Note: the PDK is modified. The flow below ran on IHP SG13G2 with a modified .lib file, in which the cells' delays, pin capacitances and power were randomly rescaled. The results are therefore not those of the original IHP SG13G2. The other PDK files (.lef, .gds, wire RC) are unchanged.

`config.mk`:
```
export PLATFORM = ihp-sg13g2
export DESIGN_NAME = fpu_lzc48
export DESIGN_NICKNAME = d
export VERILOG_FILES = /design/src/rtl/fpu_lzc48.sv
export SDC_FILE = /design/constraint.sdc
export NUM_CORES = 1
export LEC_CHECK = 0
export BUFFER_PORTS_ARGS = -buffer_cell sg13g2_buf_4
export CORE_AREA = 20 20 84 87
export CTS_BUF_LIST = sg13g2_buf_4
export DETAILED_ROUTE_END_ITERATION = 10
export DIE_AREA = 0 0 104 107
export LIB_FILES = /design/modified/sg13g2_stdcell_typ_1p20V_25C.lib
export PLACE_DENSITY_LB_ADDON = 0.25
export SLEW_MARGIN = 20
export SYNTH_ARGS = -nofsm -noshare
export SYNTH_HDL_FRONTEND = slang
export SYNTH_SLANG_ARGS = --single-unit
```
`constraint.sdc`:
```
create_clock -name clk -period 1.6 [get_ports clk]
set_input_delay 0.48 -clock clk [delete_from_list [all_inputs] [get_ports clk]]
set_output_delay 0.48 -clock clk [all_outputs]
set_load 0.02 [all_outputs]
```
`src/rtl/fpu_lzc48.sv`:
```
// fpu_lzc48: registered 48-bit leading-zero counter with valid tagging.
// Define FPU_LZC_NORM_EN to add the registered normalized output norm_out.
module fpu_lzc48 #(
    parameter int WIDTH = 48,
    parameter int CW    = 6
) (
    input  logic             clk,
    input  logic             rst_n,
    input  logic             in_valid,
    input  logic [WIDTH-1:0] data_in,
    output logic             out_valid,
    output logic [CW-1:0]    count,
    output logic             zero
`ifdef FPU_LZC_NORM_EN
    ,
    output logic [WIDTH-1:0] norm_out
`endif
);

    localparam int PW_RAW = 1 << $clog2(WIDTH);
    localparam int PW     = (PW_RAW < 4) ? 4 : PW_RAW;
    localparam int NN     = PW / 4;
    localparam int LV     = $clog2(NN);
    localparam int TW     = $clog2(PW) + 1;

    // Node 0 is the most significant nibble; each merge pairs hi=2j, lo=2j+1.
    // An all-zero node reports its full size so merges need no extra flag.
    function automatic logic [TW-1:0] tree_lzc(input logic [PW-1:0] x);
        logic [TW-1:0] c [NN];
        logic          v [NN];
        logic [3:0]    nib;
        for (int n = 0; n < NN; n++) begin
            nib  = x[PW-1-4*n -: 4];
            v[n] = |nib;
            casez (nib)
                4'b1???: c[n] = TW'(0);
                4'b01??: c[n] = TW'(1);
                4'b001?: c[n] = TW'(2);
                4'b0001: c[n] = TW'(3);
                default: c[n] = TW'(4);
            endcase
        end
        for (int l = 0; l < LV; l++) begin
            for (int j = 0; j < (NN >> (l + 1)); j++) begin
                c[j] = v[2*j] ? c[2*j] : (c[2*j+1] + TW'(4 << l));
                v[j] = v[2*j] | v[2*j+1];
            end
        end
        return c[0];
    endfunction

    logic [PW-1:0]    padded;
    logic [TW-1:0]    tree_cnt;
    logic             zero_d;
    logic [CW-1:0]    count_d;

    // Ones below the LSB stop the scan at WIDTH without touching real counts.
    always_comb begin
        padded                 = '1;
        padded[PW-1 -: WIDTH]  = data_in;
        tree_cnt               = tree_lzc(padded);
        zero_d                 = ~|data_in;
        count_d                = zero_d ? CW'(WIDTH) : CW'(tree_cnt);
    end

`ifdef FPU_LZC_NORM_EN
    logic [WIDTH-1:0] norm_d;

    always_comb begin
        norm_d = data_in << count_d;
    end
`endif

    always_ff @(posedge clk) begin
        if (!rst_n) begin
            out_valid <= 1'b0;
            count     <= '0;
            zero      <= 1'b0;
`ifdef FPU_LZC_NORM_EN
            norm_out  <= '0;
`endif
        end else begin
            out_valid <= in_valid;
            if (in_valid) begin
                count    <= count_d;
                zero     <= zero_d;
`ifdef FPU_LZC_NORM_EN
                norm_out <= norm_d;
`endif
            end
        end
    end

endmodule

```
`ihp-sg13g2_excerpts/config.mk`:
```
# From ihp-sg13g2/config.mk (excerpt)
# The design's config.mk overrides what is set with ?=.
export DONT_USE_CELLS += \
sg13g2_lgcp_1 \
sg13g2_sighold \
sg13g2_slgcp_1 \
sg13g2_dfrbp_2
export MIN_ROUTING_LAYER    ?= Metal2
export MAX_ROUTING_LAYER    ?= Metal5
```
`ihp-sg13g2_excerpts/tech.lef`:
```
# From ihp-sg13g2/lef/sg13g2_tech.lef (excerpt)
LAYER Metal1
  TYPE ROUTING ;
  DIRECTION HORIZONTAL ;
  PITCH 0.42 ;
  WIDTH 0.16 ;
END Metal1
LAYER Metal2
  TYPE ROUTING ;
  DIRECTION VERTICAL ;
  PITCH 0.48 ;
  WIDTH 0.20 ;
END Metal2
LAYER Metal3
  TYPE ROUTING ;
  DIRECTION HORIZONTAL ;
  PITCH 0.42 ;
  WIDTH 0.20 ;
END Metal3
LAYER Metal4
  TYPE ROUTING ;
  DIRECTION VERTICAL ;
  PITCH 0.48 ;
  WIDTH 0.20 ;
END Metal4
LAYER Metal5
  TYPE ROUTING ;
  DIRECTION HORIZONTAL ;
  PITCH 0.42 ;
  WIDTH 0.20 ;
END Metal5
# From ihp-sg13g2/lef/sg13g2_stdcell.lef (excerpt)
SITE CoreSite
  CLASS CORE ;
  SIZE 0.48 BY 3.78 ;
END CoreSite
```
`ihp-sg13g2_excerpts/setRC.tcl`:
```
# From ihp-sg13g2/setRC.tcl (excerpt)
# Resistance in kohm and capacitance in pF, per um of wire. Final timing uses extracted values instead.
set_layer_rc -layer Metal2 -resistance 2.53519E-03 -capacitance 1.69121E-04
set_layer_rc -layer Metal3 -resistance 1.54329E-03 -capacitance 1.82832E-04
set_layer_rc -layer Metal4 -resistance 6.31424E-04 -capacitance 1.66454E-04
set_layer_rc -layer Metal5 -resistance 6.84051E-04 -capacitance 8.57431E-05
set_wire_rc -signal -resistance 2.07259E-03 -capacitance 1.73072E-04
set_wire_rc -clock -resistance 2.48603E-03 -capacitance 1.44812E-04
```
`ihp-sg13g2_excerpts/modified/cells.lib`:
```
/* modified .lib (not the original values) */
/* An excerpt, not the whole library; the values are the modified ones that the flow read. It holds,
   for a selection of cell families, the type with the most instances after synthesis of run 1. Some
   cells of the worst setup path after layout of run 1 are included. Some of that path's arcs have
   their delay table, with only the index points near the path's slews and loads. The other tables
   are samples, cut to their first index points. Other cells, attributes and tables are omitted. */
/* /design/modified/sg13g2_stdcell_typ_1p20V_25C.lib (modified) */
library (sg13g2_stdcell_typ_1p20V_25C) {
  delay_model : table_lookup;
  capacitive_load_unit (1,pf);
  leakage_power_unit : "1pW";
  time_unit : "1ns";
  voltage_unit : "1V";
  input_threshold_pct_fall : 50;
  input_threshold_pct_rise : 50;
  nom_voltage : 1.2;
  output_threshold_pct_fall : 50;
  output_threshold_pct_rise : 50;
  slew_lower_threshold_pct_fall : 20;
  slew_lower_threshold_pct_rise : 20;
  slew_upper_threshold_pct_fall : 80;
  slew_upper_threshold_pct_rise : 80;
  power_lut_template (POWER_7x7ds1) {
    variable_1 : input_transition_time;
    variable_2 : total_output_net_capacitance;
  }
  lu_table_template (TIMING_DELAY_7x7ds1) {
    variable_1 : input_net_transition;
    variable_2 : total_output_net_capacitance;
  }
  power_lut_template (passive_POWER_7x1ds1) {
    variable_1 : input_transition_time;
  }
  cell (sg13g2_a21oi_1) {
    area : 9.072;
    cell_leakage_power : 209.493;
    pin (Y) {
      direction : "output";
      function : "!((A1*A2)+B1)";
      timing () {
        related_pin : "A1";
        timing_sense : negative_unate;
        timing_type : combinational;
        cell_rise (TIMING_DELAY_7x7ds1) {
          index_1 ("0.0186, 0.0966, 0.174");
          index_2 ("0.001, 0.0234");
          values ( \
            "0.0445647, 0.169768", \
            "0.0690154, 0.200604", \
            "0.0823998, 0.226529" \
          );
        }
      }
      internal_power () {
        related_pin : "B1";
        rise_power (POWER_7x7ds1) {
          index_1 ("0.0186, 0.0966");
          index_2 ("0.001, 0.0234, 0.039");
          values ( \
            "0.00251345, 0.00301494, 0.00296867", \
            "0.00244683, 0.00273601, 0.00278984" \
          );
        }
      }
    }
    pin (A1) {
      direction : "input";
      capacitance : 0.00232072;
      rise_capacitance : 0.00229916;
      fall_capacitance : 0.00234228;
    }
    pin (A2) {
      direction : "input";
      capacitance : 0.00234811;
      rise_capacitance : 0.00238378;
      fall_capacitance : 0.00231243;
    }
    pin (B1) {
      direction : "input";
      capacitance : 0.00221628;
      rise_capacitance : 0.00227058;
      fall_capacitance : 0.002162;
    }
  }
  cell (sg13g2_and2_1) {
    area : 9.072;
    cell_leakage_power : 156.875;
    pin (X) {
      direction : "output";
      function : "(A*B)";
      timing () {
        related_pin : "A";
        timing_sense : positive_unate;
        timing_type : combinational;
        cell_rise (TIMING_DELAY_7x7ds1) {
          index_1 ("0.0186, 0.0966, 0.174");
          index_2 ("0.001, 0.0234, 0.039");
          values ( \
            "0.0828719, 0.168853, 0.223481", \
            "0.123109, 0.210306, 0.26484", \
            "0.149514, 0.237744, 0.29256" \
          );
        }
      }
    }
    pin (A) {
      direction : "input";
      capacitance : 0.00205947;
      rise_capacitance : 0.00206094;
      fall_capacitance : 0.002058;
    }
    pin (B) {
      direction : "input";
      capacitance : 0.00205426;
      rise_capacitance : 0.0020975;
      fall_capacitance : 0.00201102;
    }
  }
  cell (sg13g2_buf_2) {
    area : 9.072;
    cell_leakage_power : 168.837;
    pin (X) {
      direction : "output";
      function : "A";
      timing () {
        related_pin : "A";
        timing_sense : positive_unate;
        timing_type : combinational;
        cell_fall (TIMING_DELAY_7x7ds1) {
          index_1 ("0.0186, 0.0966, 0.174, 0.3294");
          index_2 ("0.001, 0.0468");
          values ( \
            "0.0946239, 0.18998", \
            "0.150859, 0.248231", \
            "0.187832, 0.288156", \
            "0.239993, 0.347691" \
          );
        }
      }
    }
    pin (A) {
      direction : "input";
      capacitance : 0.00243591;
      rise_capacitance : 0.00247659;
      fall_capacitance : 0.00239523;
    }
  }
  cell (sg13g2_buf_4) {
    area : 14.5152;
    pin (X) {
      direction : "output";
      function : "A";
      timing () {
        related_pin : "A";
        timing_sense : positive_unate;
        timing_type : combinational;
        cell_fall (TIMING_DELAY_7x7ds1) {
          index_1 ("0.0186, 0.0966");
          index_2 ("0.001, 0.0936, 0.156");
          values ( \
            "0.0967891, 0.196301, 0.251191", \
            "0.15476, 0.255835, 0.310969" \
          );
        }
      }
    }
    pin (A) {
      direction : "input";
      capacitance : 0.003443;
      rise_capacitance : 0.00358906;
      fall_capacitance : 0.00329695;
    }
  }
  cell (sg13g2_dfrbpq_1) {
    area : 48.9888;
    cell_leakage_power : 479.885;
    pin (Q) {
      direction : "output";
      function : "IQ";
      timing () {
        related_pin : "CLK";
        timing_sense : non_unate;
        timing_type : rising_edge;
        cell_rise (TIMING_DELAY_7x7ds1) {
          index_1 ("0.0186, 0.0966, 0.174");
          index_2 ("0.001, 0.0234, 0.039");
          values ( \
            "0.254789, 0.361136, 0.431741", \
            "0.316029, 0.423314, 0.494108", \
            "0.35787, 0.464957, 0.535734" \
          );
        }
      }
    }
    pin (CLK) {
      direction : "input";
      capacitance : 0.0025758;
      rise_capacitance : 0.0027615;
      fall_capacitance : 0.00235916;
      internal_power () {
        rise_power (passive_POWER_7x1ds1) {
          index_1 ("0.0186, 0.0966, 0.174");
          values ( \
            "0.0190005, 0.0183361, 0.0183815" \
          );
        }
      }
    }
    pin (D) {
      direction : "input";
      capacitance : 0.00132025;
      rise_capacitance : 0.00131086;
      fall_capacitance : 0.00132964;
    }
    pin (RESET_B) {
      direction : "input";
      capacitance : 0.00473059;
      rise_capacitance : 0.00473983;
      fall_capacitance : 0.00472289;
    }
    ff (IQ,IQN) {
      clear : "RESET_B'";
      clocked_on : "CLK";
      next_state : "D";
    }
  }
  cell (sg13g2_inv_1) {
    area : 5.4432;
    cell_leakage_power : 59.223;
    pin (Y) {
      direction : "output";
      function : "!(A)";
      timing () {
        related_pin : "A";
        timing_sense : negative_unate;
        timing_type : combinational;
        cell_rise (TIMING_DELAY_7x7ds1) {
          index_1 ("0.0186, 0.0966");
          index_2 ("0.001, 0.0234");
          values ( \
            "0.0203591, 0.0840479", \
            "0.0394351, 0.126105" \
          );
        }
      }
    }
    pin (A) {
      direction : "input";
      capacitance : 0.00206456;
      rise_capacitance : 0.00210182;
      fall_capacitance : 0.00202731;
    }
  }
  cell (sg13g2_mux2_1) {
    area : 18.144;
    cell_leakage_power : 243.876;
    pin (X) {
      direction : "output";
      function : "(!S*A0)+(S*A1)";
      timing () {
        related_pin : "A0";
        timing_sense : positive_unate;
        timing_type : combinational;
        cell_rise (TIMING_DELAY_7x7ds1) {
          index_1 ("0.0186, 0.0966, 0.174");
          index_2 ("0.001, 0.0234");
          values ( \
            "0.108867, 0.206182", \
            "0.157805, 0.255578", \
            "0.191107, 0.290111" \
          );
        }
      }
    }
    pin (A0) {
      direction : "input";
      capacitance : 0.00233566;
      rise_capacitance : 0.00237133;
      fall_capacitance : 0.00229999;
    }
    pin (A1) {
      direction : "input";
      capacitance : 0.00242307;
      rise_capacitance : 0.0024586;
      fall_capacitance : 0.00238755;
    }
    pin (S) {
      direction : "input";
      capacitance : 0.00424226;
      rise_capacitance : 0.00428114;
      fall_capacitance : 0.00420339;
    }
  }
  cell (sg13g2_nand2_1) {
    area : 7.2576;
    cell_leakage_power : 108.869;
    pin (Y) {
      direction : "output";
      function : "!(A*B)";
    }
    pin (A) {
      direction : "input";
      capacitance : 0.0023376;
      rise_capacitance : 0.00237139;
      fall_capacitance : 0.00230382;
    }
    pin (B) {
      direction : "input";
      capacitance : 0.00241228;
      rise_capacitance : 0.00250778;
      fall_capacitance : 0.00231676;
    }
  }
  cell (sg13g2_nand4_1) {
    area : 10.8864;
    pin (Y) {
      direction : "output";
      function : "!(A*B*C*D)";
      timing () {
        related_pin : "A";
        timing_sense : negative_unate;
        timing_type : combinational;
        cell_fall (TIMING_DELAY_7x7ds1) {
          index_1 ("0.174, 0.3294");
          index_2 ("0.001, 0.0234");
          values ( \
            "0.111873, 0.33302", \
            "0.140872, 0.399106" \
          );
        }
      }
    }
    pin (A) {
      direction : "input";
      capacitance : 0.00232553;
      rise_capacitance : 0.002351;
      fall_capacitance : 0.00230006;
    }
    pin (B) {
      direction : "input";
      capacitance : 0.00243838;
      rise_capacitance : 0.00251665;
      fall_capacitance : 0.00236009;
    }
    pin (C) {
      direction : "input";
      capacitance : 0.00245355;
      rise_capacitance : 0.00254212;
      fall_capacitance : 0.00236497;
    }
    pin (D) {
      direction : "input";
      capacitance : 0.00242947;
      rise_capacitance : 0.00252823;
      fall_capacitance : 0.00233071;
    }
  }
  cell (sg13g2_nor2_1) {
    area : 7.2576;
    cell_leakage_power : 88.7281;
    pin (Y) {
      direction : "output";
      function : "!(A+B)";
    }
    pin (A) {
      direction : "input";
      capacitance : 0.00206766;
      rise_capacitance : 0.00204828;
      fall_capacitance : 0.00208704;
    }
    pin (B) {
      direction : "input";
      capacitance : 0.00198496;
      rise_capacitance : 0.00203508;
      fall_capacitance : 0.00193483;
    }
  }
  cell (sg13g2_nor2_2) {
    area : 10.8864;
    pin (Y) {
      direction : "output";
      function : "!(A+B)";
      timing () {
        related_pin : "A";
        timing_sense : negative_unate;
        timing_type : combinational;
        cell_rise (TIMING_DELAY_7x7ds1) {
          index_1 ("0.0186, 0.0966, 0.174");
          index_2 ("0.001, 0.0234");
          values ( \
            "0.0642132, 0.173111", \
            "0.102247, 0.223144", \
            "0.121582, 0.26199" \
          );
        }
      }
    }
    pin (A) {
      direction : "input";
      capacitance : 0.00394626;
      rise_capacitance : 0.00391517;
      fall_capacitance : 0.00397735;
    }
    pin (B) {
      direction : "input";
      capacitance : 0.00381094;
      rise_capacitance : 0.00391076;
      fall_capacitance : 0.00371111;
    }
  }
  cell (sg13g2_nor2b_2) {
    area : 12.7008;
    pin (Y) {
      direction : "output";
      function : "!(A+!B_N)";
      timing () {
        related_pin : "A";
        timing_sense : negative_unate;
        timing_type : combinational;
        cell_fall (TIMING_DELAY_7x7ds1) {
          index_1 ("0.0966, 0.174, 0.3294");
          index_2 ("0.001, 0.0468");
          values ( \
            "0.0640517, 0.199532", \
            "0.0805567, 0.256163", \
            "0.100848, 0.341076" \
          );
        }
      }
    }
    pin (A) {
      direction : "input";
      capacitance : 0.00385672;
      rise_capacitance : 0.00396303;
      fall_capacitance : 0.00375042;
    }
    pin (B_N) {
      direction : "input";
      capacitance : 0.00182272;
      rise_capacitance : 0.00185301;
      fall_capacitance : 0.00179243;
    }
  }
  cell (sg13g2_nor4_2) {
    area : 21.7728;
    pin (Y) {
      direction : "output";
      function : "!(A+B+C+D)";
      timing () {
        related_pin : "A";
        timing_sense : negative_unate;
        timing_type : combinational;
        cell_rise (TIMING_DELAY_7x7ds1) {
          index_1 ("0.0186, 0.0966, 0.174");
          index_2 ("0.001, 0.0468, 0.078");
          values ( \
            "0.181263, 0.629366, 0.929905", \
            "0.222756, 0.671756, 0.973374", \
            "0.249902, 0.703596, 1.00556" \
          );
        }
      }
      timing () {
        related_pin : "B";
        timing_sense : negative_unate;
        timing_type : combinational;
        cell_rise (TIMING_DELAY_7x7ds1) {
          index_1 ("0.0186, 0.0966, 0.174");
          index_2 ("0.001, 0.0468");
          values ( \
            "0.173435, 0.621371", \
            "0.214788, 0.66489", \
            "0.241703, 0.699501" \
          );
        }
      }
    }
    pin (A) {
      direction : "input";
      capacitance : 0.00391604;
      rise_capacitance : 0.0038708;
      fall_capacitance : 0.00396127;
    }
    pin (B) {
      direction : "input";
      capacitance : 0.00388767;
      rise_capacitance : 0.00387587;
      fall_capacitance : 0.00389946;
    }
    pin (C) {
      direction : "input";
      capacitance : 0.003857;
      rise_capacitance : 0.0038761;
      fall_capacitance : 0.0038379;
    }
    pin (D) {
      direction : "input";
      capacitance : 0.0037631;
      rise_capacitance : 0.0038887;
      fall_capacitance : 0.0036375;
    }
  }
  cell (sg13g2_o21ai_1) {
    area : 9.072;
    cell_leakage_power : 144.37;
    pin (Y) {
      direction : "output";
      function : "!((A1+A2)*B1)";
      timing () {
        related_pin : "A1";
        timing_sense : negative_unate;
        timing_type : combinational;
        cell_rise (TIMING_DELAY_7x7ds1) {
          index_1 ("0.0186, 0.0966");
          index_2 ("0.001, 0.0234");
          values ( \
            "0.0775361, 0.259407", \
            "0.110604, 0.296997" \
          );
        }
      }
      internal_power () {
        related_pin : "B1";
        rise_power (POWER_7x7ds1) {
          index_1 ("0.0186, 0.0966");
          index_2 ("0.001, 0.0234, 0.039");
          values ( \
            "0.00284813, 0.00371182, 0.003699", \
            "0.0025902, 0.00331488, 0.00338042" \
          );
        }
      }
    }
    pin (A1) {
      direction : "input";
      capacitance : 0.0032704;
      rise_capacitance : 0.00336025;
      fall_capacitance : 0.00318055;
    }
    pin (A2) {
      direction : "input";
      capacitance : 0.00324038;
      rise_capacitance : 0.00342171;
      fall_capacitance : 0.00305905;
    }
    pin (B1) {
      direction : "input";
      capacitance : 0.00311334;
      rise_capacitance : 0.00320063;
      fall_capacitance : 0.00302605;
    }
  }
  cell (sg13g2_or2_1) {
    area : 9.072;
    cell_leakage_power : 186.13;
    pin (X) {
      direction : "output";
      function : "(A+B)";
      timing () {
        related_pin : "A";
        timing_sense : positive_unate;
        timing_type : combinational;
        cell_rise (TIMING_DELAY_7x7ds1) {
          index_1 ("0.0186, 0.0966, 0.174");
          index_2 ("0.001, 0.0234");
          values ( \
            "0.0704584, 0.152926", \
            "0.116913, 0.200035", \
            "0.146871, 0.23108" \
          );
        }
      }
    }
    pin (A) {
      direction : "input";
      capacitance : 0.00170344;
      rise_capacitance : 0.00169692;
      fall_capacitance : 0.00170995;
    }
    pin (B) {
      direction : "input";
      capacitance : 0.00158501;
      rise_capacitance : 0.00162078;
      fall_capacitance : 0.00154924;
    }
  }
  cell (sg13g2_tiehi) {
    area : 7.2576;
    cell_leakage_power : 63.292;
    pin (L_HI) {
      direction : "output";
      function : "1";
    }
  }
}
```
# results with the modified .lib
; After elaboration in Yosys (flattened, before gate mapping)
; Index checks and enable logic that the tools add are counted.
[op_classes]
addsub = 11
n_eq_ne = 36
n_mux = 25
n_bitwise = 10
n_reduce_logical = 14
[op_table]
columns = operator, count
row1 = $pmux 3 s4, 12
row2 = $mux 6, 13
row3 = $eq 4x1->1 const B, 12
row4 = $reduce_or 4->1, 12
row5 = $reduce_or 48->1, 1
row6 = $eq 3x1->1 const B, 12
row7 = $add 3x3->4 const B, 6
row8 = $eq 2x1->1 const B, 12
row9 = $add 6x4->6 const B, 3
row10 = $or 1x1->1, 10
row11 = $add 6x5->6 const B, 1
row12 = $add 6x6->6 const B, 1
row13 = $logic_not 1->1, 1
[word_totals]
register_bits = 8

; Longest topological paths before layout
; Gate-level depths: netlist of run 1.
[logic_depth]
word_depth = 10
ltp_mapped = 5
depth_no_buf = 5

; Least setup slack after synthesis of run 1
; Ideal clock, no wire load.
[synth_timing]
kind = input-to-reg
start = in data_in[20]
end = reg zero
setup_time_ns = 0.207
t_arrival_ns = 1.524
setup_slack_ns = -0.131
path_stages = 5
path_buffers = 0
cell_sequence = nor4_1 > nand4_1 > nor4_2 > nor2b_2 > nor2_2
[synth_via]
elab_chain_len = 2
[synth_rtl]
columns = element, line
row1 = "start, declared", 10  ; input logic [WIDTH-1:0] data_in,
row2 = $reduce_or 48->1, 62  ; zero_d = ~|data_in;
row3 = $logic_not 1->1, 62
row4 = "end signal, assigned", 86  ; zero <= zero_d;
row5 = "end, declared", 13  ; output logic zero
; Every way passes these cells.
; A chain may end at the register's enable or synchronous reset.

; Final worst setup path of run 1
[layout_timing]
start = in data_in[45]
end = reg zero
; The elaborated chain is that of the path after synthesis.

; The excerpt's cells in the synthesized netlist of run 1
[synth_cells_by_type]
columns = cell, count, total_area_um2
row1 = a21oi_1, 19, 172.4
row2 = o21ai_1, 19, 172.4
row3 = nor2_1, 17, 123.4
row4 = inv_1, 12, 65.3
row5 = nor4_2, 9, 196.0
row6 = or2_1, 9, 81.6
row7 = dfrbpq_1, 8, 391.9
row8 = nand2_1, 5, 36.3
row9 = and2_1, 4, 36.3
row10 = nand4_1, 2, 21.8
row11 = mux2_1, 1, 18.1
row12 = nor2b_2, 1, 12.7
row13 = nor2_2, 1, 10.9
row14 = buf_2, 1, 9.1
row15 = tiehi, 1, 7.3
row16 = other types (12), 33, 371.9
row17 = total, 142, 1727.3

; Cell delays on the worst setup path of the routed design of run 1
; With extracted wires. A load is pins plus wire; the timer also models wire resistance, so a delay can differ from the table's value at that load.
[layout_launch]
kind = input-to-reg
port_arrival_ns = 0.4800
[layout_arcs]
columns = cell, arc, edges, input_wire_delay_ns, input_slew_ns, load_pF, arc_delay_ns
row1 = buf_4, A to X, fall to fall, 0.0000, 0.0001, 0.0089, 0.0915
row2 = nor4_2, A to Y, fall to rise, 0.0001, 0.0329, 0.0148, 0.3242
row3 = nand4_1, A to Y, rise to fall, 0.0002, 0.2908, 0.0054, 0.1827
row4 = buf_2, A to X, fall to fall, 0.0001, 0.1469, 0.0155, 0.2062
row5 = nor4_2, B to Y, fall to rise, 0.0003, 0.0613, 0.0045, 0.2304
row6 = nor2b_2, A to Y, rise to fall, 0.0000, 0.1776, 0.0128, 0.1265
row7 = nor2_2, A to Y, fall to rise, 0.0001, 0.0872, 0.0030, 0.1084
[layout_path_end]
t_arrival_ns = 1.7507
required_ns = 1.6680
setup_slack_ns = -0.0827

# results with the modified .lib
==> out/summary.txt, run 1 <==
# IOs: 59
WL/cell: 21.83 um
Initial core utilization: 42.11%
Slowest CP cell: nor4_2
Number of global-route vias before repair: 1510
WS Path Type: in2reg
Final period util: 105.2%
First-pass GRT wire length: 9331 um
Most frequent cells in the layout: buf_1, buf_4, o21ai_1
Fin Clk Skew: 0 ps
DRT antenna net count: 0
Sw frac: 13.78%
LEAKAGE: 82.39 nW
P&R area growth vs syn: 92.33%
H-tree depth: 1
Via Count: 1489
Avg Synthesized Cell Area: 12.16 um2
Syn Inst Count: 142
Die X: 104 um
# Taps: 0
Worst Setup Start Kind: primary input
Post-route DRC: 0
CP Cell Sequence: buf_4 -> nor4_2 -> nand4_1 -> buf_2 -> nor4_2 -> nor2b_2 -> nor2_2
Slowest stage delay, CP: 320 ps
Fill cells: 182
Core Area: 4102 um2
DRT iter0 DRCs: 93
Net Switching: 0.0001186 W
Pin count of the biggest net entering global routing: 9
Die ar.: 11130 um2
Pins over their fanout limit: 0
Maximum clock rate: 0.5943 GHz
Warnings, synthesis: 1
Worst skew pair latency: 270 ps
Synth Cell Area: 1727 um2
Worst Tran Pin Value: 290.8 ps
Power share of the sequential group: 55.8%
Tot GR Track Use: 7.485%
Ys flop type: dfrbpq_1
Crit path DAT: 1750 ps
PD cells: 259.1 nW/um2
Hold/Removal Path Class: in2reg
Final Hold Viols: 0
Relative max-transition margin: 88.40%
Nets: 327
Max Root-Sink Buffers: 2
Synth cell types: 27
Cells after DPL: 265
Largest delay share family, worst path: simple AND/OR/NAND/NOR gates
CP max FO: 4
PortBufs: 58
Total routed wirelength: 5981 um
CTS buffer count: 3
Max Cap Viol: 0
RSZ-0062 raised after global routing: true
CTS Sinks: 8
Drt pass-1 iters: 4
Finished Layout Cells: 274
Status: finished with violations
Initial antenna violation count: 0
Internal: 0.0007422 W
Clock network power share: 16.4%
Combinational share of power: 27.8%
Grt ovf: 0
Most used cell, CP: nor4_2
CTS tree: done
Root Buffer: buf_4
Diodes inserted: 0
Avg Vias per Cell: 5.434
Sequential fraction of the synthesis area: 22.69%
Setup WS post-layout: -82.72 ps
Clock-pin slew on the worst setup and hold paths: 60 ps
Crit. End Element: flop
Die Y: 107 um
Setup-failing EPs final: 4
Failing checks: negative setup slack
Placer congestion estimate: 0.5946
Crit path buffers/inverters: 2
Share of cells above drive strength 1: 32.48%
Final instance area: 3322 um2
Rows: 17
Post-DP HPWL: 5100 um
Worst slack, placed: -340.3 ps
Max Slew Vio Count: 0
Period minus WS final: 1683 ps
#FFs+latches synth: 8
Commonest non-fill, non-tap cell in the layout: buf_1
Worst vdd ir: 0.9509 mV
Placed standard-cell area: 3063 um2
Worst endpoint required time: 1670 ps
==> worst paths after layout <==
| check | start | to | slack [ps] | cells past startpoint |
|---|---|---|---|---|
| worst min register to register | count[3] | count[3] | 500 | 2 |
| worst min-delay path | rst_n | count[5] | 470 | 2 |
| worst max register to register | count[2] | count[2] | 580 | 3 |
| worst max-delay path | data_in[45] | zero | -80 | 7 |
==> flip-flops by register name (all words and copies together) (netlist names) <==
signal / flops
count: 6
out_valid: 1
zero: 1
==> cells in the mapped netlist, drive strengths merged, types with 4 or more instances <==
| library cell | number | area share, % |
|---|---|---|
| or2 | 10 | 5.4 |
| a221oi | 4 | 3.4 |
| nor2 | 18 | 7.8 |
| nand2 | 5 | 2.1 |
| o21ai | 19 | 10 |
| dfrbpq | 8 | 23 |
| nor2b | 6 | 3.4 |
| inv | 12 | 3.8 |
| nor4 | 15 | 15 |
| and2 | 4 | 2.1 |
| nand2b | 4 | 2.1 |
| a21oi | 19 | 10 |
==> layer usage <==
layer | track usage [%] | share of wire, % | routed length (um)
Metal2 | 22.10 | 61 | 3631
Metal3 | 9.569 | 35 | 2107
Metal5 | 0 | 0 | 0
Metal4 | 0.3223 | 4.0 | 242
==> through the flow <==
step	setup TNS, ps	util (%)	hold WS [ps]	total power (W)
floorplan	-212.6	-	512.1	0.0005430
global placement	-1421	74.66	450.1	0.0006930
detailed placement	-1920	74.66	460.1	0.0007023
CTS	-37.27	77.84	451.4	0.0008462
global route	-660.4	80.98	465.3	0.0008867
finish	-221.2	80.98	473.7	0.0008609
==> layout make-up <==
type	count	area (um2)	share of cell area (%)
inverters	12	67.13	2.021
clock buffers	3	43.55	1.311
flip-flops and latches	8	391.9	11.80
tie cells	8	58.06	1.748
repair buffers	123	1435	43.20
multi-input cells	120	1326	39.92
==> cell families (layout without fill, tap and decap cells) <==
logic type,after synthesis,in the layout,share of synthesized area (%)
mux,1,1,1.050
buf+inv,13,138,4.307
other cells,1,8,0.4202
compound gates,44,44,24.68
simple gates,75,75,46.85
flops,8,8,22.69
==> timing repair <==
action                     4_1_cts  5_1_grt
resized for setup                8       11
setup buffers                    3        4
pin swaps                        4       14
hold buffers                     0        0
setup endpoints to repair        5        7
==> power groups by stage <==
stage / Sequential, W / Combinational [W] / Clock [W]
floorplan: 0.000492 / 0.0000510 / 0
global placement: 0.000488 / 0.000205 / 0
detailed placement: 0.000488 / 0.000214 / 0
CTS: 0.000480 / 0.000223 / 0.000142
global route: 0.000480 / 0.000258 / 0.000149
finish: 0.000480 / 0.000239 / 0.000141
(Power assumes the default switching activity.)
==> inputs of run 2 (changes only) <==
--- a/config.mk
+++ b/config.mk
@@ -6,10 +6,12 @@
 export NUM_CORES = 1
 export LEC_CHECK = 0
 export BUFFER_PORTS_ARGS = -buffer_cell sg13g2_buf_4
-export CORE_AREA = 20 20 84 87
+export CELL_PAD_IN_SITES_DETAIL_PLACEMENT = 2
+export CELL_PAD_IN_SITES_GLOBAL_PLACEMENT = 2
+export CORE_AREA = 20 20 106 109
 export CTS_BUF_LIST = sg13g2_buf_4
 export DETAILED_ROUTE_END_ITERATION = 10
-export DIE_AREA = 0 0 104 107
+export DIE_AREA = 0 0 126 129
 export LIB_FILES = /design/modified/sg13g2_stdcell_typ_1p20V_25C.lib
 export PLACE_DENSITY_LB_ADDON = 0.25
 export SLEW_MARGIN = 20
# results with the modified .lib
==> run 2 against run 1 <==
The flow still finishes with violations (negative setup slack). Die area rose by 46%. Flip-flop and latch count is the same. Critical path depth stayed put. Worst hold slack got worse by 11 ps. Sequential share of layout area shrank 0.064 points. Via count is 2.0% higher. Clock power rose by 4%. First-iteration DRC count decreased by 49%. Maximum frequency is 3.5% lower. Non-clock buffer count up 6. Sequential power barely moved. Critical path type unchanged. Highest routed layer unchanged.
==> out/summary.txt, run 2 (same netlist as run 1, synthesis figures left out) <==
Status: finished with violations
Failing checks: negative setup slack
LEAKAGE: 271.8 nW (+230%)
CP max FO: 5 (+1)
Slowest stage delay, CP: 310 ps (about the same)
Number of global-route vias before repair: 1678 (+11%)
DRT antenna net count: 0 (unchanged)
Setup-failing EPs final: 6 (+2)
Die Y: 129 um (+21%)
Max Cap Viol: 0 (unchanged)
Drt pass-1 iters: 4 (unchanged)
Via Count: 1519 (+2.0%)
Pin count of the biggest net entering global routing: 9 (unchanged)
Worst Tran Pin Value: 308.2 ps (+17.42 ps)
Worst slack, placed: -463.7 ps (-123.4 ps)
Die X: 126 um (+21%)
WS Path Type: in2reg
Maximum clock rate: 0.5735 GHz (-3.5%)
CP Cell Sequence: buf_4 -> nor4_2 -> nand4_1 -> buf_2 -> nor4_2 -> nor2b_2 -> nor2_2
Routed wl Metal4: 38 um (-84%)
Crit path buffers/inverters: 2 (unchanged)
CTS Sinks: 8 (unchanged)
Utilization after layout: 47.01% (-34 points)
RSZ-0062 raised after global routing: true
Grt ovf: 0 (unchanged)
Rows: 22 (+5)
CTS tree: done
Final period util: 109.0% (+3.8 points)
DRT iter0 DRCs: 47 (-49%)
Worst Hold Path Cells: 3 (+1)
Relative max-transition margin: 87.71% (-0.69 points)
P&R area growth vs syn: 93.38%
First-pass GRT wire length: 11700 um (+25%)
Commonest non-fill, non-tap cell in the layout: buf_1
Wl on Metal2: 4720 um (+30%)
Tot GR Track Use: 6.412% (-1.1 points)
Diodes inserted: 0 (unchanged)
# IOs: 59 (unchanged)
# Taps: 0 (unchanged)
Worst endpoint required time: 1670 ps (about the same)
Die ar.: 16250 um2 (+46%)
H-tree depth: 1 (unchanged)
Nets: 333 (+1.8%)
Worst Setup Start Kind: primary input
Slowest CP cell: nor4_2
Worst hold slack: 462.2 ps (-11.49 ps)
Max Root-Sink Buffers: 2 (unchanged)
Clock-pin slew on the worst setup and hold paths: 60 ps (about the same)
Worst vdd ir: 4.855 mV (+410%)
Most frequent cells in the layout: buf_1, buf_4, o21ai_1
Avg Vias per Cell: 5.425 (-0.17%)
Worst skew pair latency: 270 ps (about the same)
Core Area: 7105 um2 (+73%)
Root Buffer: buf_4
Max reg flops: 6 (unchanged)
Post-DP HPWL: 6670 um (+31%)
Initial antenna violation count: 0 (unchanged)
WL/cell: 27.23 um (+25%)
Period minus WS final: 1744 ps (+61.02 ps)
Fin Clk Skew: 0 ps (unchanged)
Post-route DRC: 0 (unchanged)
Final Hold Viols: 0 (unchanged)
Total routed wirelength: 7623 um (+27%)
Setup WS post-layout: -143.7 ps (-61.02 ps)
Share of cells above drive strength 1: 31.43% (-1.1 points)
Hold/Removal Path Class: in2reg
Metal3 wire len: 2864 um (+36%)
Most used cell, CP: nor4_2
Top reg by flops: count
PD cells: 260.6 nW/um2 (+0.56%)
Largest delay share family, worst path: simple AND/OR/NAND/NOR gates
PortBufs: 58 (unchanged)
R2R depth: 3 (unchanged)
Pins over their fanout limit: 0 (unchanged)
Crit. End Element: flop
CTS buffer count: 3 (unchanged)
Max Slew Vio Count: 0 (unchanged)
Largest regs: count: 6 flops, out_valid: 1 flops, zero: 1 flops
Placer congestion estimate: 0.5429 (-8.7%)
Critical path depth in cells: 7 (unchanged)
Initial core utilization: 24.31% (-18 points)
Crit path DAT: 1810 ps (+60 ps)
Post-CTS Hold Fix Bufs: 0 (unchanged)
## run 2: changes by cell type in the layout (fill, tap and decap cells not counted), sizes merged
cell	delta
buf	+6
## run 2: report_power, final
part           internal (W)  switching (W)  total [W]
clock             0.0000965      0.0000495   0.000146
sequential         0.000478     0.00000308   0.000481
combinational      0.000164      0.0000794   0.000244
## run 2: metal layers
layer	share of wire, %	GRT usage, %
Metal2	62	19.46
Metal3	38	7.868
Metal4	0.50	0
Metal5	0	0
## run 2: what timing repair did
action                                  in CTS  in global routing
setup buffers                                8                  4
pin swaps                                   12                  5
gates cloned                                 0                  0
gates resized for setup                     10                  7
endpoints found under the setup margin       6                  6
## run 2: worst reg2reg max path: stages (launching register included)
cell and delay (ps):
dfrbpq_1 340, nand2b_1 100, and4_1 120, a221oi_1 150
## run 2: final cells by class
class / instances / area, um2
clock buffer: 3 / 43.55
fill: 494 / 3765
inverter: 12 / 65.32
multi-input combinational: 120 / 1335
sequential: 8 / 391.9
tie: 8 / 58.06
timing repair buffer: 129 / 1446
## run 2: final timing paths
path / startpoint / to / slack [ps]
max: data_in[42] / zero / -140
min: rst_n / count[2] / 460
max reg2reg: count[2] / count[2] / 660
min reg2reg: count[3] / count[3] / 500
## run 2: per-stage QoR
stage | cells | TNS (ps) | instance area (um2) | total power [W]
4_1_cts | 276 | -249.2 | 3271 | 0.0008619
5_1_grt | 280 | -1221 | 3340 | 0.0008996
3_5_place_dp | 265 | -2456 | 3061 | 0.0007112
3_3_place_gp | 265 | -1874 | 3061 | 0.0006971
6_report | 280 | -552.4 | 3340 | 0.0008705
2_1_floorplan | 149 | -212.6 | 1800 | 0.0005430
==> inputs of run 3 (changes only) <==
--- a/config.mk
+++ b/config.mk
@@ -14,6 +14,7 @@
 export DIE_AREA = 0 0 126 129
 export LIB_FILES = /design/modified/sg13g2_stdcell_typ_1p20V_25C.lib
 export PLACE_DENSITY_LB_ADDON = 0.25
+export SKIP_LAST_GASP = 1
 export SLEW_MARGIN = 20
 export SYNTH_ARGS = -nofsm -noshare
 export SYNTH_HDL_FRONTEND = slang
==> constraint.sdc (replaced) <==
create_clock -name clk -period 1.4 [get_ports clk]
set_input_delay 0.42 -clock clk [delete_from_list [all_inputs] [get_ports clk]]
set_output_delay 0.42 -clock clk [all_outputs]
set_load 0.02 [all_outputs]
# results with the modified .lib
==> run 3 against run 2 <==
The flow still finishes with violations (negative setup slack). Setup slack worse by 49 ps. Flip-flop and latch count stayed put. Core utilization up 0.87 points. Critical path type unchanged. Highest routed layer unchanged.
==> out/summary.txt, run 3 (same netlist as run 1, synthesis figures left out) <==
Post-DP HPWL: 6373 um (-4.4%)
Worst Hold Path Cells: 3 (unchanged)
R2r setup slk: 480 ps (-180 ps)
Share of cells above drive strength 1: 31.54% (+0.11 points)
Fill cells: 497 (+0.61%)
Die Y: 129 um (unchanged)
Most frequent cells in the layout: buf_1, buf_4, o21ai_1
Failing checks: negative setup slack
RSZ-0062 raised after global routing: true
Rows: 22 (unchanged)
Initial core utilization: 24.31% (unchanged)
Clock-pin slew on the worst setup and hold paths: 60 ps (about the same)
Maximum clock rate: 0.6280 GHz
Slowest stage delay, CP: 290 ps (-20 ps)
Max Slew Vio Count: 0 (unchanged)
Crit. End Element: flop
Power share of the sequential group: 55.0% (-0.2 points)
Setup-failing EPs final: 7 (+1)
Multi-input logic area: 1334 um2 (-0.14%)
PortBufs: 58 (unchanged)
Register area: 391.9 um2 (unchanged)
Post-CTS Hold Fix Bufs: 0 (unchanged)
Die ar.: 16250 um2 (unchanged)
Internal: 0.0008579 W (+16%)
P&R area growth vs syn: 96.95%
Post-route DRC: 0 (unchanged)
Reg-to-reg endpoint: count[2]
Initial antenna violation count: 0 (unchanged)
# IOs: 59 (unchanged)
Worst Setup Start Kind: primary input
Net Switching: 0.0001406 W (+6.6%)
R2R depth: 3 (unchanged)
Worst endpoint required time: 1450 ps (-220 ps)
Hold Path Sink: count[2]
Crit path DAT: 1650 ps (-160 ps)
Worst Hold Launch: rst_n
CTS Sinks: 8 (unchanged)
Status: finished with violations
Cells after DPL: 267 (+0.75%)
Crit path buffers/inverters: 2 (unchanged)
Largest regs: count: 6 flops, out_valid: 1 flops, zero: 1 flops
CP Cell Sequence: buf_16 -> nor4_2 -> nand4_1 -> buf_2 -> nor4_2 -> nor2b_2 -> nor2_2
Final period util: 113.7%
Hold/Removal Path Class: in2reg
Fin Clk Skew: 0 ps (unchanged)
Number of global-route vias before repair: 1679 (+0.060%)
Nets: 332 (-0.30%)
Total Power: 0.0009988 W (+15%)
First-pass GRT wire length: 11260 um (-3.8%)
Setup WS post-layout: -192.4 ps (-48.64 ps)
Final Hold Viols: 0 (unchanged)
Clock network power share: 16.0% (-0.8 points)
Diodes inserted: 0 (unchanged)
Max Root-Sink Buffers: 2 (unchanged)
Sw frac: 14.08% (-1.1 points)
Pins over their fanout limit: 0 (unchanged)
WL/cell: 26.09 um (-4.2%)
Placed standard-cell area: 3094 um2 (+1.1%)
Worst Tran Pin Value: 289.0 ps (-19.25 ps)
Slowest CP cell: nor4_2
Grt ovf: 0 (unchanged)
Worst vdd ir: 3.361 mV (-31%)
Combinational share of power: 29.0% (+1.0 points)
Period minus WS final: 1592 ps
Final instance area: 3402 um2 (+1.8%)
Avg Vias per Cell: 5.297 (-2.4%)
Utilization after layout: 47.88% (+0.87 points)
LEAKAGE: 269.2 nW (-0.98%)
Top reg by flops: count
Max Cap Viol: 0 (unchanged)
Origin of the critical flop-to-flop path: count[2]
CTS buffer count: 3 (unchanged)
Largest delay share family, worst path: simple AND/OR/NAND/NOR gates
Core Area: 7105 um2 (unchanged)
Relative max-transition margin: 88.47% (+0.77 points)
# Taps: 0 (unchanged)
H-tree depth: 1 (unchanged)
Drt pass-1 iters: 5 (+1)
Die X: 126 um (unchanged)
Total routed wirelength: 7278 um (-4.5%)
Most used cell, CP: nor4_2
DRT antenna net count: 0 (unchanged)
Tot GR Track Use: 6.107% (-0.31 points)
CP max FO: 5 (unchanged)
Worst skew pair latency: 260 ps (about the same)
Commonest non-fill, non-tap cell in the layout: buf_1
CTS tree: done
Root Buffer: buf_4
Max reg flops: 6 (unchanged)
PD cells: 293.6 nW/um2 (+13%)
Placer congestion estimate: 0.5673 (+4.5%)
Finished Layout Cells: 279 (-0.36%)
DRT iter0 DRCs: 53 (+13%)
Pin count of the biggest net entering global routing: 9 (unchanged)
WS Path Type: in2reg
Via Count: 1478 (-2.7%)
[run 3: changes by cell type in the layout (fill, tap and decap cells not counted)]
| cell | previous run | this run |
|---|---|---|
| a21oi_1 | 16 | 17 |
| a21oi_2 | 3 | 2 |
| buf_1 | 66 | 65 |
| buf_16 | 2 | 4 |
| buf_4 | 57 | 54 |
| buf_8 | 2 | 3 |
| nor2_1 | 17 | 16 |
| nor2_2 | 1 | 2 |
[run 3: layout make-up]
| class | count | area share (%) |
|---|---|---|
| Clock buffer | 3 | 1.280 |
| Multi-Input combinational cell | 120 | 39.20 |
| Inverter | 12 | 1.920 |
| Timing Repair Buffer | 128 | 44.37 |
| Sequential cell | 8 | 11.52 |
| Tie cell | 8 | 1.707 |
[run 3: worst max path at each step]
stage	startpoint	endpoint	slack, ps	depth (start not counted)
after CTS	data_in[28]	zero	-160	7
after global placement	data_in[25]	count[1]	-500	7
after detailed placement	data_in[30]	count[1]	-530	7
after global routing	data_in[24]	count[1]	-300	7
after floorplan	data_in[30]	zero	-210	5
final	data_in[16]	zero	-190	7
[run 3: layer usage]
metal | vias up | wire length [um] | global-route usage, %
Metal5 | - | 0 | 0
Metal4 | 0 | 66 | 0
Metal3 | 11 | 2841 | 8.154
Metal2 | 671 | 4371 | 17.63
Metal1 | 796 | - | -
[run 3: timing repair]
| item | in CTS | in global routing |
|---|---|---|
| setup buffers | 7 | 8 |
| setup endpoints to repair | 6 | 7 |
| gates cloned | 0 | 0 |
| pin swaps | 10 | 16 |
| endpoints found under the hold margin | 0 | 0 |
| gates resized for setup | 11 | 9 |
[run 3: metrics by stage]
stage / hold WS (ps) / setup slack [ps] / TNS [ps]
floorplan: 512.1 / -213.7 / -870.0
global placement: 448.9 / -501.0 / -2769
detailed placement: 460.5 / -533.4 / -3238
CTS: 382.8 / -158.3 / -908.2
global route: 393.4 / -301.9 / -1773
finish: 384.3 / -192.4 / -1010
[run 3: power by group through the flow]
stage / sequential, W / combinational (W) / clock (W)
final: 0.000549 / 0.000289 / 0.000160
after global routing: 0.000549 / 0.000311 / 0.000172
after CTS: 0.000549 / 0.000275 / 0.000163
after detailed placement: 0.000558 / 0.000255 / 0
after global placement: 0.000557 / 0.000241 / 0
after floorplan: 0.000562 / 0.0000593 / 0
[run 3: worst min-delay path, stage by stage]
cell	delay, ps
buf_4	120
inv_1	40
a221oi_1	30
